$ cat src/rtl/artix_spi_master.sv
// ---------------------------------------------------------------------------
// artix_spi_master
//
// Turns host register commands (address, write data, go) into 32-bit SPI
// frames for the Artix front-end FPGA and captures the word returned on MISO.
// SPI mode 0 (sclk idles low, data sampled on the rising edge), MSB first,
// single chip select. The frame is {spi_addr, spi_wdata}; bit 7 of the address
// marks a read, but the write data is shifted out either way.
//
// Ports
//   aclk          system clock
//   aresetn       asynchronous active-low reset, released synchronously
//   spi_addr      register address, latched on the go edge
//   spi_wdata     write data, latched on the go edge
//   spi_go        level from the go register; each rising edge requests a frame
//   err_clr       one-cycle pulse that clears err_overrun
//   spi_sclk      SPI clock (registered)
//   spi_cs_n      chip select, active low (registered)
//   spi_mosi      serial data out (registered)
//   spi_miso      serial data in, already synchronised at the pin
//   spi_rdata     MISO word of the last completed frame
//   busy          high from the cycle after the go edge until the gap ends
//   done          one-cycle pulse in the cycle cs_n returns high
//   err_overrun   sticky flag: a go edge arrived while busy
// ---------------------------------------------------------------------------
module artix_spi_master #(
   parameter int CLK_DIV    = 10,
   parameter int FRAME_BITS = 32
) (
   input  logic                  aclk,
   input  logic                  aresetn,
   input  logic [7:0]            spi_addr,
   input  logic [23:0]           spi_wdata,
   input  logic                  spi_go,
   input  logic                  err_clr,
   output logic                  spi_sclk,
   output logic                  spi_cs_n,
   output logic                  spi_mosi,
   input  logic                  spi_miso,
   output logic [FRAME_BITS-1:0] spi_rdata,
   output logic                  busy,
   output logic                  done,
   output logic                  err_overrun
);

   localparam int DIV_W = (CLK_DIV > 1) ? $clog2(CLK_DIV) : 1;
   localparam int BIT_W = $clog2(FRAME_BITS);

   typedef enum logic [2:0] {IDLE, SETUP, SHIFT, HOLD, GAP} state_e;

   state_e                state_q, state_d;
   logic [DIV_W-1:0]      div_q, div_d;
   logic [BIT_W-1:0]      bit_q, bit_d;
   logic [FRAME_BITS-1:0] shreg_q, shreg_d;
   logic [FRAME_BITS-1:0] rsh_q, rsh_d;
   logic [FRAME_BITS-1:0] rdata_q, rdata_d;
   logic                  sclk_q, sclk_d;
   logic                  cs_n_q, cs_n_d;
   logic                  mosi_q, mosi_d;
   logic                  busy_q, busy_d;
   logic                  done_q, done_d;
   logic                  err_q, err_d;
   logic                  go_q, go_d;
   logic                  pend_q, pend_d;

   logic                  go_rise;
   logic                  div_last;

   assign go_rise  = spi_go & ~go_q;
   assign div_last = (div_q == DIV_W'(CLK_DIV - 1));

   // All state, including the pin drivers, lives in this one register bank so
   // every SPI pin comes straight from a flop and reset aborts a frame at once.
   always_ff @(posedge aclk or negedge aresetn) begin
      if (!aresetn) begin
         state_q <= IDLE;
         div_q   <= '0;
         bit_q   <= '0;
         shreg_q <= '0;
         rsh_q   <= '0;
         rdata_q <= '0;
         sclk_q  <= 1'b0;
         cs_n_q  <= 1'b1;
         mosi_q  <= 1'b0;
         busy_q  <= 1'b0;
         done_q  <= 1'b0;
         err_q   <= 1'b0;
         go_q    <= 1'b0;
         pend_q  <= 1'b0;
      end else begin
         state_q <= state_d;
         div_q   <= div_d;
         bit_q   <= bit_d;
         shreg_q <= shreg_d;
         rsh_q   <= rsh_d;
         rdata_q <= rdata_d;
         sclk_q  <= sclk_d;
         cs_n_q  <= cs_n_d;
         mosi_q  <= mosi_d;
         busy_q  <= busy_d;
         done_q  <= done_d;
         err_q   <= err_d;
         go_q    <= go_d;
         pend_q  <= pend_d;
      end
   end

   // Next-state logic. A go edge in IDLE latches the command and raises busy;
   // the following cycle (pend) drops cs_n and presents the MSB, so cs_n falls
   // two clocks after the go register changes. Each phase (setup, sclk low,
   // sclk high, hold, gap) lasts CLK_DIV cycles, timed by div_q.
   always_comb begin
      state_d = state_q;
      div_d   = div_q;
      bit_d   = bit_q;
      shreg_d = shreg_q;
      rsh_d   = rsh_q;
      rdata_d = rdata_q;
      sclk_d  = sclk_q;
      cs_n_d  = cs_n_q;
      mosi_d  = mosi_q;
      busy_d  = busy_q;
      done_d  = 1'b0;
      err_d   = err_q;
      go_d    = spi_go;
      pend_d  = 1'b0;

      // A go edge while busy is dropped; setting beats a simultaneous clear.
      if (go_rise && busy_q) begin
         err_d = 1'b1;
      end else if (err_clr) begin
         err_d = 1'b0;
      end

      case (state_q)
         IDLE: begin
            if (pend_q) begin
               state_d = SETUP;
               div_d   = '0;
               cs_n_d  = 1'b0;
               mosi_d  = shreg_q[FRAME_BITS-1];
            end else if (go_rise && !busy_q) begin
               shreg_d = {spi_addr, spi_wdata};
               busy_d  = 1'b1;
               pend_d  = 1'b1;
            end
         end
         SETUP: begin
            if (div_last) begin
               div_d   = '0;
               bit_d   = BIT_W'(FRAME_BITS - 1);
               state_d = SHIFT;
            end else begin
               div_d = div_q + 1'b1;
            end
         end
         SHIFT: begin
            if (div_last) begin
               div_d = '0;
               if (!sclk_q) begin
                  sclk_d = 1'b1;
                  rsh_d  = {rsh_q[FRAME_BITS-2:0], spi_miso};
               end else begin
                  sclk_d = 1'b0;
                  if (bit_q == '0) begin
                     state_d = HOLD;
                  end else begin
                     bit_d   = bit_q - 1'b1;
                     shreg_d = shreg_q << 1;
                     mosi_d  = shreg_q[FRAME_BITS-2];
                  end
               end
            end else begin
               div_d = div_q + 1'b1;
            end
         end
         HOLD: begin
            if (div_last) begin
               div_d   = '0;
               cs_n_d  = 1'b1;
               mosi_d  = 1'b0;
               done_d  = 1'b1;
               rdata_d = rsh_q;
               state_d = GAP;
            end else begin
               div_d = div_q + 1'b1;
            end
         end
         GAP: begin
            if (div_last) begin
               div_d   = '0;
               busy_d  = 1'b0;
               state_d = IDLE;
            end else begin
               div_d = div_q + 1'b1;
            end
         end
         default: begin
            state_d = IDLE;
         end
      endcase
   end

   assign spi_sclk    = sclk_q;
   assign spi_cs_n    = cs_n_q;
   assign spi_mosi    = mosi_q;
   assign spi_rdata   = rdata_q;
   assign busy        = busy_q;
   assign done        = done_q;
   assign err_overrun = err_q;

endmodule

$ cat config.mk
export PLATFORM = asap7
export DESIGN_NAME = artix_spi_master
export DESIGN_NICKNAME = d
export VERILOG_FILES = /design/src/rtl/artix_spi_master.sv
export SDC_FILE = /design/constraint.sdc
export NUM_CORES = 1
export LEC_CHECK = 0
export BUFFER_PORTS_ARGS = -buffer_cell BUFx2_ASAP7_75t_R
export CAP_MARGIN = 40
export CORE_ASPECT_RATIO = 0.8
export CORE_MARGIN = 2.5
export CORE_UTILIZATION = 63
export CORNER = TC
export DETAILED_ROUTE_END_ITERATION = 10
export PLACE_DENSITY = 0.87
export SLEW_MARGIN = 10
export SYNTH_ARGS = -nofsm -noshare
export SYNTH_HDL_FRONTEND = slang
export SYNTH_SLANG_ARGS = --single-unit
$ cat constraint.sdc
# times in ps, capacitances in fF
create_clock -name aclk -period 415 [get_ports aclk]
set_input_delay 20.75 -clock aclk [delete_from_list [all_inputs] [get_ports aclk]]
set_output_delay 20.75 -clock aclk [all_outputs]
set_load 1 [all_outputs]
**Word-level counts from Yosys, hierarchy flattened**

Cells that the tools add are included.

- Add/subtract/negate cells: 2
- Equal/unequal tests: 15
- Muxes and demuxes: 42
- Bitwise logic cells: 3
- Reductions and logical operators: 23

Operators by type and width:

| cell | count |
|---|---|
| $mux W32 | 5 |
| $pmux W32 S2 | 1 |
| $mux W3 | 7 |
| $mux W5 | 4 |
| $ne A2 B2 Y1 const B | 10 |
| $mux W1 | 17 |
| $pmux W3 S5 | 1 |
| $reduce_and A6 Y1 | 2 |
| $reduce_bool A2 Y1 | 6 |
| $pmux W5 S2 | 1 |
| $mux W4 | 2 |
| $pmux W4 S2 | 1 |
| $reduce_and A7 Y1 | 1 |
| $eq A3 B2 Y1 const B | 2 |
| $reduce_and A2 Y1 | 3 |
| $reduce_and A3 Y1 | 2 |
| $logic_not A5 Y1 | 1 |
| $reduce_and A5 Y1 | 1 |
| $sub A5 B1 Y5 const B | 1 |
| $add A4 B1 Y4 const B | 1 |
| $eq A4 B4 Y1 const B | 1 |
| $pmux W1 S2 | 2 |
| $reduce_and A4 Y1 | 1 |
| $reduce_or A4 Y1 | 1 |
| other kinds (9) | 11 |

- Bits in registers: 116
- Input port bits: 37
- Output and inout bits: 38
- Logic and storage cells: 99

**Longest topological paths before layout**

Gate-level depths: netlist of run 1.

- Depth after elaboration: 6
- Depth in mapped cells: 8
- Mapped depth without buffers: 5

**Worst setup path after synthesis of run 1**

No wires, ideal clock.

- Path kind: register -> register
- Start point: register state_q[0]
- End point: register shreg_q[10]
- Setup time: 18.8 ps
- Arrival: 256.1 ps
- Data required time: 396.2 ps
- Setup slack: 140.1 ps
- Cell stages (with the launch flop): 8
- Buffers on the path: 2
- Period minus slack after synthesis: 274.9 ps
- Cells stage by stage: DFFASRHQNx1 > INVx3 > OR5x1 > OA31x2 > BUFx12f > BUFx12f > NAND2x1 > OA21x2

- Cells in the longest elaborated chain, start to end: 3
- Elaborated cells between the ends (all ways): 10
- Those cells by class: eq/ne (6); mux (1); reduce/logical (3)

RTL lines:

| element | RTL line | RTL |
|---|---|---|
| start: declaration | 51 | `state_e state_q, state_d;` |
| start signal: assignment | 91 | `state_q <= state_d;` |
| $eq A3 B2 Y1 / $logic_not A3 Y1 (equally long branches) | 135 | `case (state_q)` |
| $ne A2 B2 Y1 (no source line) / $reduce_bool A2 Y1 (equally long branches) | -- |  |
| $reduce_and A6 Y1 (no source line) | -- |  |
| end signal: assignment | 94 | `shreg_q <= shreg_d;` |
| end: declaration | 54 | `logic [FRAME_BITS-1:0] shreg_q, shreg_d;` |

Parallel ways exist; a longest one is shown, timed or not.
A chain may end at the register's enable or synchronous reset.

**Worst setup path in the final report of run 1**

- Start point: register state_q[1]
- End point: register shreg_q[15]

Same word-level chain as after synthesis.

==> results of run 1 <==
-- Yosys cell counts, types with 2 or more instances --
master	number
OR4x1	3
OR5x1	2
AO21x1	45
AND4x1	5
BUFx2	4
OR2x2	2
AND2x2	39
BUFx12f	6
AND3x2	2
INVx1	50
OA21x2	70
BUFx6f	7
OAI22x1	2
AOI21x1	36
NOR2x1	34
DFFASRHQNx1	116
OR3x1	6
XNOR2x2	4
BUFx3	12
NAND2x1	75
AND3x1	4
-- layout by cell type, fill, tap and decap left out, drive strengths merged --
master and count:
OR5 2, OR4 3, NOR2 34, OR2 2
NAND2 75, AOI221 1, OA31 1, AND3 7
AO21 45, OA21 70, OA211 1, OR3 7
AND4 5, AO32 1, DFFASRHQN 116, NAND3 1
BUF 186, XNOR2 4, AOI21 36, OAI22 2
TIEHI 116, AND2 39, AND5 1, INV 55
-- timing repair --
| item | CTS | global route |
|---|---|---|
| hold buffers | 79 | 1 |
| setup endpoints to repair | 0 | 0 |
| hold endpoints to repair | 79 | 1 |
-- registers in the layout, indices dropped and copies added, names as in the netlist, 3 cells and up --
| register | count |
|---|---|
| spi_rdata | 32 |
| div_q | 4 |
| shreg_q | 32 |
| bit_q | 5 |
| rsh_q | 32 |
| state_q | 3 |
-- through the flow --
| stage | cell area, um2 | hold slack, ps | util (%) | std cells |
|---|---|---|---|---|
| after floorplan | 88.2 | -5.92 | - | 652 |
| after global placement | 92.4 | 29.4 | 72.3 | 776 |
| after detailed placement | 92.4 | 29.5 | 72.3 | 776 |
| after CTS | 103 | 0.561 | 80.6 | 883 |
| after global routing | 103 | 2.26 | 80.7 | 884 |
| final | 103 | 3.48 | 80.7 | 884 |
-- where the power goes --
part           internal, W  leakage [nW]  switching [W]
sequential        0.000523          19.3       0.000130
combinational     0.000297          46.8       0.000252
clock             0.000233          7.12       0.000126
-- area by class of cell --
class	count	area (um2)
inverters	53	2.41
flip-flops and latches	116	44.0
repair buffers	160	11.9
clock inverters	2	0.160
well taps	74	2.16
fillers	562	24.7
clock buffers	26	4.75
multi-input cells	337	32.7
tie cells	116	5.07
-- metal layers --
layer / global-route usage [%] / routed length, um / vias up
M7: 0 / 0 / -
M6: 0 / 0 / 0
M5: 2.11 / 69 / 0
M4: 3.15 / 175 / 75
M3: 15.8 / 844 / 390
M2: 14.9 / 525 / 3057
M1: - / - / 2151
-- cells by family (layout without fill, tap and decap cells) --
logic type	after synthesis	count (layout)	share of synthesized area, %
AOI/OAI and AO/OA	157	157	19.5
xor gates and xnor gates	4	4	0.771
buffers and inverters	83	241	7.77
DFF	116	116	52.9
other	1	116	0.0526
and+or+nand+nor	176	176	19.0
-- worst reg2reg max path, stage delays in order, from the launching register on --
cell,delay (ps)
DFFASRHQNx1,98
INVx4,25
OR5x1,47
OA31x2,57
BUFx6f,46
NAND2x1,28
OA21x2,24
-- worst max path at each step --
stage                           startpoint                       to  slack, ps  cells after the start
finish              state_q[1]$_DFFE_PN0P_  shreg_q[15]$_DFFE_PN0P_         71                      6
global route        state_q[1]$_DFFE_PN0P_  shreg_q[13]$_DFFE_PN0P_         57                      6
CTS                 state_q[1]$_DFFE_PN0P_   shreg_q[4]$_DFFE_PN0P_         76                      6
detailed placement  state_q[1]$_DFFE_PN0P_  shreg_q[13]$_DFFE_PN0P_         84                      6
global placement    state_q[1]$_DFFE_PN0P_  shreg_q[10]$_DFFE_PN0P_         95                      6
floorplan           state_q[0]$_DFFE_PN0P_  shreg_q[10]$_DFFE_PN0P_        140                      7
==> flow_summary_export.csv, run 1 <==
group,metric,value,unit
detailed_routing,drt-pass1-iter-count,4,
yosys,synth-main-ff-cell,"DFFASRHQNx1",
place,io_buffers,74,
yosys,netlist_area,83.2,um2
setup_path,worst_ep_arrival_time,407,ps
global_routing,grt_max_degree,67,
clocking,clkLatencyLatePin,82,ps
yosys,synth_area_leaders,"DFFASRHQNx1, OA21x2, NAND2x1",
global_routing,grt_pass1_vias,5288,
detailed_routing,drtIter0Drc,214,
global_routing,grt_pass1_wl,2620,um
timing,tightest_slew,205,ps
floorplanning,initial_core_util,65.1,%
timing,rsz0062_at_grt,"no",
clocking,numCtsBuffers,17,
timing,hold_viol_final,0,
floorplanning,rows,37,
final_layout,drive_above_1_share,38.5,%
setup_path,critPathTopFamily,"flip-flops",
floorplanning,die_h,15.3,um
floorplanning,ios,75,
timing,post-route-period-util,82.8,%
timing,slew_viol_final,0,
clocking,cts_tree,"done",
setup_path,crit_required,478,ps
outcome,outcome,"complete, no violations",
min_path,hold_path_class,"in2async",
floorplanning,die_x,17.8,um
setup_path,crit_buf_inv,2,
timing,setup_viol,0,
setup_path,cpMaxStageDelayCell,"DFFASRHQNx1",
timing,fin_skew,4.70,ps
setup_path,critical_path_class,"reg2reg",
detailed_routing,ant_nets,0,
job,maxCapViolCount,0,
setup_path,reg2reg_slack,71,ps
setup_path,reg2regPathDepth,6,
timing,slew_headroom,36.0,%
yosys,ys_ff_latch,116,
yosys,synth.distinct_cells,34,
yosys,yosysSeqAreaShare,52.9,%
clocking,clockBufferDepth,2,
setup_path,cp-start-kind,"register",
global_routing,gr-usage-all-layers,7.37,%
setup_path,reg2reg_to,"shreg_q[15]$_DFFE_PN0P_",
clocking,clkTransAtPathRegs,13,ps
detailed_routing,drt-total-wl,1610,um
clocking,cts_resized,0,
setup_path,setup.worst_path.end_class,"register",
yosys,synth.top_cell.area_share,52.9,%
pwr,powerDensity,15100,nW/um2
yosys,yosys_warnings,1,
floorplanning,die_area,273,um2
detailed_routing,num_vias,5673,
yosys,async_flop_share,100,%
detailed_routing,drt-vias-per-instance,6.42,
yosys,yosysTopAreaCell,"DFFASRHQNx1",
timing,fmax,2910,MHz
yosys,syn_avg_cell_area,0.155,um2
place,hpwlAfterDp,1040,um
setup_path,max_stage_delay,98,ps
clocking,cts_num_sinks,116,
clocking,cts-root-buf,"BUFx4",
setup_path,cp_cell_sequence,"INVx4, OR5x1, OA31x2, BUFx6f, NAND2x1, OA21x2",
floorplanning,coreArea,128,um2
pwr,ir_worst_vdd,4670,uV
yosys,synth_cells,537,
setup_path,reg2reg_from,"state_q[1]$_DFFE_PN0P_",
place,gp_congestion,0.551,
final_layout,nets,838,
detailed_routing,wl_per_cell,1.83,um
final_layout,areaGrowthSynthToFinish,24.0,%
setup_path,worstPathMaxFanout,32,
detailed_routing,drc_errors,0,
clocking,cts_setup_buffers,0,
place,post-place-ws,84.3,ps
clocking,cts_max_level,4,
final_layout,antennaDiodeCount,0,
timing,tns,0,ps
global_routing,grt_overflow,0,
timing,period_needed,344,ps
timing,finalWorstSetupSlack,71.4,ps
pwr,total_power,0.00156,W
pwr,power_leakage,73.2,nW
Power figures use the tool's default switching activity.
==> inputs of run 2 (changes only) <==
Settings changed: CORE_UTILIZATION 63 to 53, PLACE_DENSITY 0.87 to 0.78.
Clock period 415 ps to 300 ps, I/O delays scaled along.
==> run 2 against run 1 <==
Effect of this change: first-iteration DRC count is 48% lower; largest power group unchanged; power rose by 43%; clock power increased by 50%; clock-buffer cell count grew 1; non-clock buffer count is 19 higher; clock skew up 0.33 ps; fmax up 15%; wire length decreased by 1.4%; sequential cell count did not move; core utilization is 10 points lower.
==> flow_summary_export.csv, run 2 (synthesis results as in run 1) <==
group,metric,value,unit
outcome,outcome,"complete, no violations",
floorplanning,coreArea,150,um2
setup_path,worst_ep_arrival_time,361,ps
final_layout,drive_above_1_share,40.3,%
final_layout,antennaDiodeCount,0,
detailed_routing,ant_nets,0,
global_routing,grt_max_degree,64,
pwr,powerDensity,21000,nW/um2
setup_path,critical_path_class,"reg2reg",
setup_path,setup.worst_path.end_class,"register",
setup_path,crit_start,"state_q[1]$_DFFE_PN0P_",
clocking,cts_num_sinks,116,
place,hpwlAfterDp,1070,um
floorplanning,rows,40,
place,io_buffers,74,
setup_path,reg2reg_slack,2,ps
detailed_routing,drtIter0Drc,111,
timing,tightest_slew,192,ps
pwr,power_leakage,77.8,nW
clocking,cts-root-buf,"BUFx4",
detailed_routing,drt-total-wl,1590,um
detailed_routing,drc_errors,0,
setup_path,crit_end,"shreg_q[8]$_DFFE_PN0P_",
detailed_routing,drt-vias-per-instance,6.25,
global_routing,grt_pass1_vias,5487,
clocking,clkTransAtPathRegs,14,ps
place,gp_congestion,0.544,
setup_path,reg2reg_from,"state_q[1]$_DFFE_PN0P_",
floorplanning,ios,75,
timing,slew_viol_final,0,
final_layout,n_fill_cell,729,
timing,hold_viol_final,0,
timing,tns,0,ps
final_layout,design_area,106,um2
detailed_routing,drt-pass1-iter-count,6,
global_routing,grt_overflow,0,
setup_path,reg2regPathDepth,7,
floorplanning,initial_core_util,55.3,%
final_layout,areaGrowthSynthToFinish,27.3,%
final_layout,layout_common_cells,"BUFx2, DFFASRHQNx1, TIEHIx1, NAND2x1, OA21x2",
global_routing,grt_pass1_wl,2620,um
timing,finalWorstSetupSlack,2.23,ps
timing,rsz0062_at_grt,"no",
min_path,hold_path_class,"in2reg",
job,maxCapViolCount,0,
timing,fmax,3360,MHz
final_layout,nets,857,
place,dpl_cell_area,94.1,um2
floorplanning,die_area,308,um2
detailed_routing,wl_per_cell,1.74,um
pwr,ir_worst_vdd,7540,uV
clocking,cts_max_level,4,
place,post-place-ws,15.7,ps
setup_path,reg2reg_to,"shreg_q[8]$_DFFE_PN0P_",
timing,setup_viol,0,
final_layout,multi_input_area,32.7,um2
timing,fin_skew,5.03,ps
clocking,cts_tree,"done",
setup_path,crit_required,363,ps
final_layout,regArea,44.0,um2
min_path,hold_depth,6,
clocking,numCtsBuffers,17,
clocking,clockBufferDepth,2,
timing,post-route-period-util,99.3,%
clocking,clkLatencyLatePin,84,ps
detailed_routing,num_vias,5703,
setup_path,worstPathMaxFanout,63,
pwr,total_power,0.00223,W
floorplanning,die_x,19.0,um
setup_path,cp-start-kind,"register",
floorplanning,die_h,16.2,um
timing,slew_headroom,40.1,%
timing,period_needed,298,ps
final_layout,final_common_cell,"BUFx2",
global_routing,gr-usage-all-layers,6.39,%
## run 2: cell types whose count changed in the layout (fill, tap and decap cells not counted)
| cell | previous run | this run |
|---|---|---|
| BUFx3 | 4 | 17 |
| BUFx6f | 3 | 7 |
| BUFx10 | 20 | 22 |
| INVx5 | 0 | 2 |
| BUFx8 | 2 | 3 |
| OR4x1 | 3 | 2 |
| OR4x2 | 0 | 1 |
## run 2: repair_timing
action	in CTS	in global routing
resized for setup	0	1
setup endpoints to repair	0	17
hold buffers	81	0
hold endpoints to repair	80	0
setup buffers	0	4
## run 2: area by class of cell
| type | count | area share [%] |
|---|---|---|
| Tie cell | 116 | 4.79 |
| Sequential cell | 116 | 41.5 |
| Clock buffer | 27 | 4.78 |
| Timing Repair Buffer | 179 | 13.2 |
| Inverter | 53 | 2.27 |
| Tap cell | 80 | 2.20 |
| Clock inverter | 4 | 0.344 |
| Multi-Input combinational cell | 337 | 30.9 |
## run 2: power breakdown
group / switching (W) / leakage (nW) / total [W] / internal (W)
Combinational: 0.000369 / 50.7 / 0.000807 / 0.000437
Sequential: 0.000159 / 19.3 / 0.000883 / 0.000724
Clock: 0.000191 / 7.85 / 0.000539 / 0.000348
## run 2: critical path: stages (launching register included)
cell         delay, ps
DFFASRHQNx1         59
BUFx6f              25
BUFx3               21
OR3x1               34
BUFx6f              36
NOR2x1              22
AO21x1              21
OA21x2              23
## run 2: metrics by stage
stage          std cells  hold WS (ps)  utilization, %
5_1_grt              912         0.929            70.4
3_3_place_gp         796          23.7            62.5
6_report             912          5.15            70.4
3_5_place_dp         796          24.0            62.5
2_1_floorplan        652         -11.7               -
4_1_cts              908         0.168            70.1
## run 2: metal layers
| metal | vias up | GRT usage [%] | wire length (um) |
|---|---|---|---|
| M7 | - | 0 | 0 |
| M6 | 0 | 0 | 0 |
| M5 | 2 | 2.55 | 81 |
| M4 | 76 | 2.42 | 122 |
| M3 | 273 | 12.5 | 784 |
| M2 | 3160 | 13.9 | 602 |
| M1 | 2192 | - | - |
## run 2: worst min-delay path by stage
| stage | from | endpoint | slack [ps] |
|---|---|---|---|
| 5_1_grt | spi_miso | rsh_q[0]$_DFFE_PN0P_ | 0.9 |
| 3_3_place_gp | spi_go | go_q$_DFF_PN0_ | 24 |
| 3_5_place_dp | spi_go | go_q$_DFF_PN0_ | 24 |
| 4_1_cts | err_clr | err_overrun$_DFFE_PN0P_ | 0.2 |
| 2_1_floorplan | aresetn | spi_cs_n$_DFFE_PN1P_ | -12 |
| 6_report | err_clr | err_overrun$_DFFE_PN0P_ | 5 |
==> inputs of run 3 (changes only) <==
Clock period 300 ps to 270 ps, I/O delays scaled along.
==> run 3 against run 2 <==
Effect of this change: worst setup slack worse by 2.4 ps; first-iteration DRC count is 3.6% higher; via count is 4.6% higher; register-to-register slack worse by 2 ps; sequential cell count stayed put; clock skew is 2.9 ps higher; the run now ends with negative setup slack unresolved; combinational power is 18% higher; largest power group unchanged.
==> flow_summary_export.csv, run 3 (synthesis results as in run 1) <==
group,metric,value,unit
floorplanning,initial_core_util,55.3,%
pwr,powerDensity,23300,nW/um2
setup_path,cp-start-kind,"register",
global_routing,grt_overflow,0,
final_layout,antennaDiodeCount,0,
timing,hold_viol_final,0,
setup_path,reg2reg_slack,-0.2,ps
timing,slew_headroom,57.9,%
place,post-place-ws,8.71,ps
clocking,cts-root-buf,"BUFx4",
clocking,cts_max_level,4,
pwr,total_power,0.00253,W
floorplanning,die_h,16.2,um
timing,rsz0062_at_grt,"yes",
clocking,cts_num_sinks,116,
floorplanning,coreArea,150,um2
setup_path,reg2regPathDepth,7,
detailed_routing,wl_m4,171,um
detailed_routing,drc_errors,0,
pwr,pwr-share-clk,23.8,%
clocking,numCtsBuffers,17,
timing,fin_skew,7.93,ps
clocking,clockBufferDepth,2,
detailed_routing,num_vias,5963,
detailed_routing,wl_per_cell,1.80,um
detailed_routing,wl_m2,632,um
floorplanning,die_x,19.0,um
job,maxCapViolCount,0,
timing,setup_viol,2,
floorplanning,ios,75,
global_routing,grt_pass1_wl,2710,um
detailed_routing,drtIter0Drc,115,
setup_path,critical_path_class,"reg2reg",
clocking,cts_tree,"done",
outcome,violations,"negative setup slack",
detailed_routing,drt-pass1-iter-count,3,
detailed_routing,drt-total-wl,1680,um
final_layout,stdcell_count,933,
timing,tightest_slew,135,ps
setup_path,reg2reg_to,"shreg_q[8]$_DFFE_PN0P_",
timing,tns,-0.257,ps
place,io_buffers,74,
place,place_inst,813,
final_layout,multi_input_area,32.7,um2
final_layout,drive_above_1_share,41.7,%
global_routing,gr-usage-all-layers,6.61,%
final_layout,areaGrowthSynthToFinish,30.6,%
pwr,p_switching,0.000809,W
place,hpwlAfterDp,1130,um
setup_path,crit_required,335,ps
setup_path,crit_end,"shreg_q[8]$_DFFE_PN0P_",
pwr,sw_frac_of_total,32.0,%
timing,period_needed,270,ps
floorplanning,die_area,308,um2
detailed_routing,wl_m3,837,um
timing,post-route-period-util,100,%
timing,fmax,3700,MHz
final_layout,final_common_cell,"BUFx2",
final_layout,layout_common_cells,"BUFx2, DFFASRHQNx1, TIEHIx1, NAND2x1, OA21x2",
outcome,outcome,"finished, violations left",
global_routing,grt_max_degree,57,
setup_path,worst_ep_arrival_time,336,ps
place,gp_congestion,0.552,
pwr,ir_worst_vdd,8680,uV
timing,slew_viol_final,0,
clocking,clkLatencyLatePin,85,ps
pwr,seqPwrFrac,38.6,%
setup_path,setup.worst_path.end_class,"register",
setup_path,crit_start,"state_q[1]$_DFFE_PN0P_",
floorplanning,rows,40,
final_layout,n_fill_cell,703,
clocking,clkTransAtPathRegs,15,ps
setup_path,worstPathMaxFanout,21,
final_layout,regArea,44.0,um2
timing,finalWorstSetupSlack,-0.185,ps
pwr,intPower,0.00172,W
setup_path,reg2reg_from,"state_q[1]$_DFFE_PN0P_",
pwr,p_comb_share,37.6,%
timing,whs,3.49,ps
pwr,power_leakage,83.6,nW
min_path,hold_path_class,"in2reg",
final_layout,nets,878,
detailed_routing,drt-vias-per-instance,6.39,
global_routing,grt_pass1_vias,5566,
detailed_routing,ant_nets,0,
-- run 3: cell count changes in the layout (fill, tap and decap cells not counted), moves of 2 or more --
cell,change
BUFx3,+8
BUFx2,+5
BUFx8,-2
BUFx4f,+3
BUFx6f,+2
BUFx12f,+3
-- run 3: worst min-delay path by stage --
stage / endpoint / cells after the start / startpoint
global placement: go_q$_DFF_PN0_ / 1 / spi_go
detailed placement: go_q$_DFF_PN0_ / 1 / spi_go
floorplan: spi_cs_n$_DFFE_PN1P_ / 0 / aresetn
finish: shreg_q[7]$_DFFE_PN0P_ / 5 / spi_wdata[7]
global route: go_q$_DFF_PN0_ / 5 / spi_go
CTS: shreg_q[11]$_DFFE_PN0P_ / 5 / aresetn
-- run 3: area by class of cell --
type | instances | share of cell area [%]
tap | 80 | 2.15
tie | 116 | 4.67
clock inverter | 4 | 0.309
timing repair buffer | 200 | 15.3
multi-input combinational | 337 | 30.1
inverter | 53 | 2.21
sequential | 116 | 40.5
clock buffer | 27 | 4.71
-- run 3: worst max-delay path: stages, from the launching register on --
cell and delay [ps]:
DFFASRHQNx1 58, BUFx6f 24, INVx4 8, OR5x1 44
OA31x2 39, BUFx6f 30, NAND2x1 17, OA21x2 23
-- run 3: metrics by stage --
step                      cell area [um2]  util, %
after floorplan                      88.2        -
after global placement               96.2     63.9
after detailed placement             96.2     63.9
after CTS                             108     71.5
after global routing                  109     72.2
final                                 109     72.2
-- run 3: repair_timing --
action / in CTS / in global routing
gates resized for setup: 0 / 8
endpoints found under the hold margin: 113 / 12
setup endpoints to repair: 0 / 60
hold buffers: 81 / 5
setup buffers: 0 / 2
-- run 3: power groups by stage --
stage	logic (W)	clock network, W	registers [W]
6_report	0.000949	0.000602	0.000975
5_1_grt	0.00100	0.000623	0.000988
4_1_cts	0.000945	0.000605	0.000975
3_5_place_dp	0.000920	0	0.000983
3_3_place_gp	0.000902	0	0.000979
2_1_floorplan	0.000696	0	0.000974
-- run 3: metal layers --
layer,share of wire (%),up-vias,global-route usage [%]
M6,0,0,0
M5,2.5,0,1.64
M3,50,347,13.2
M4,10,57,2.86
M1,-,2234,-
M2,38,3325,14.6
M7,0,-,0
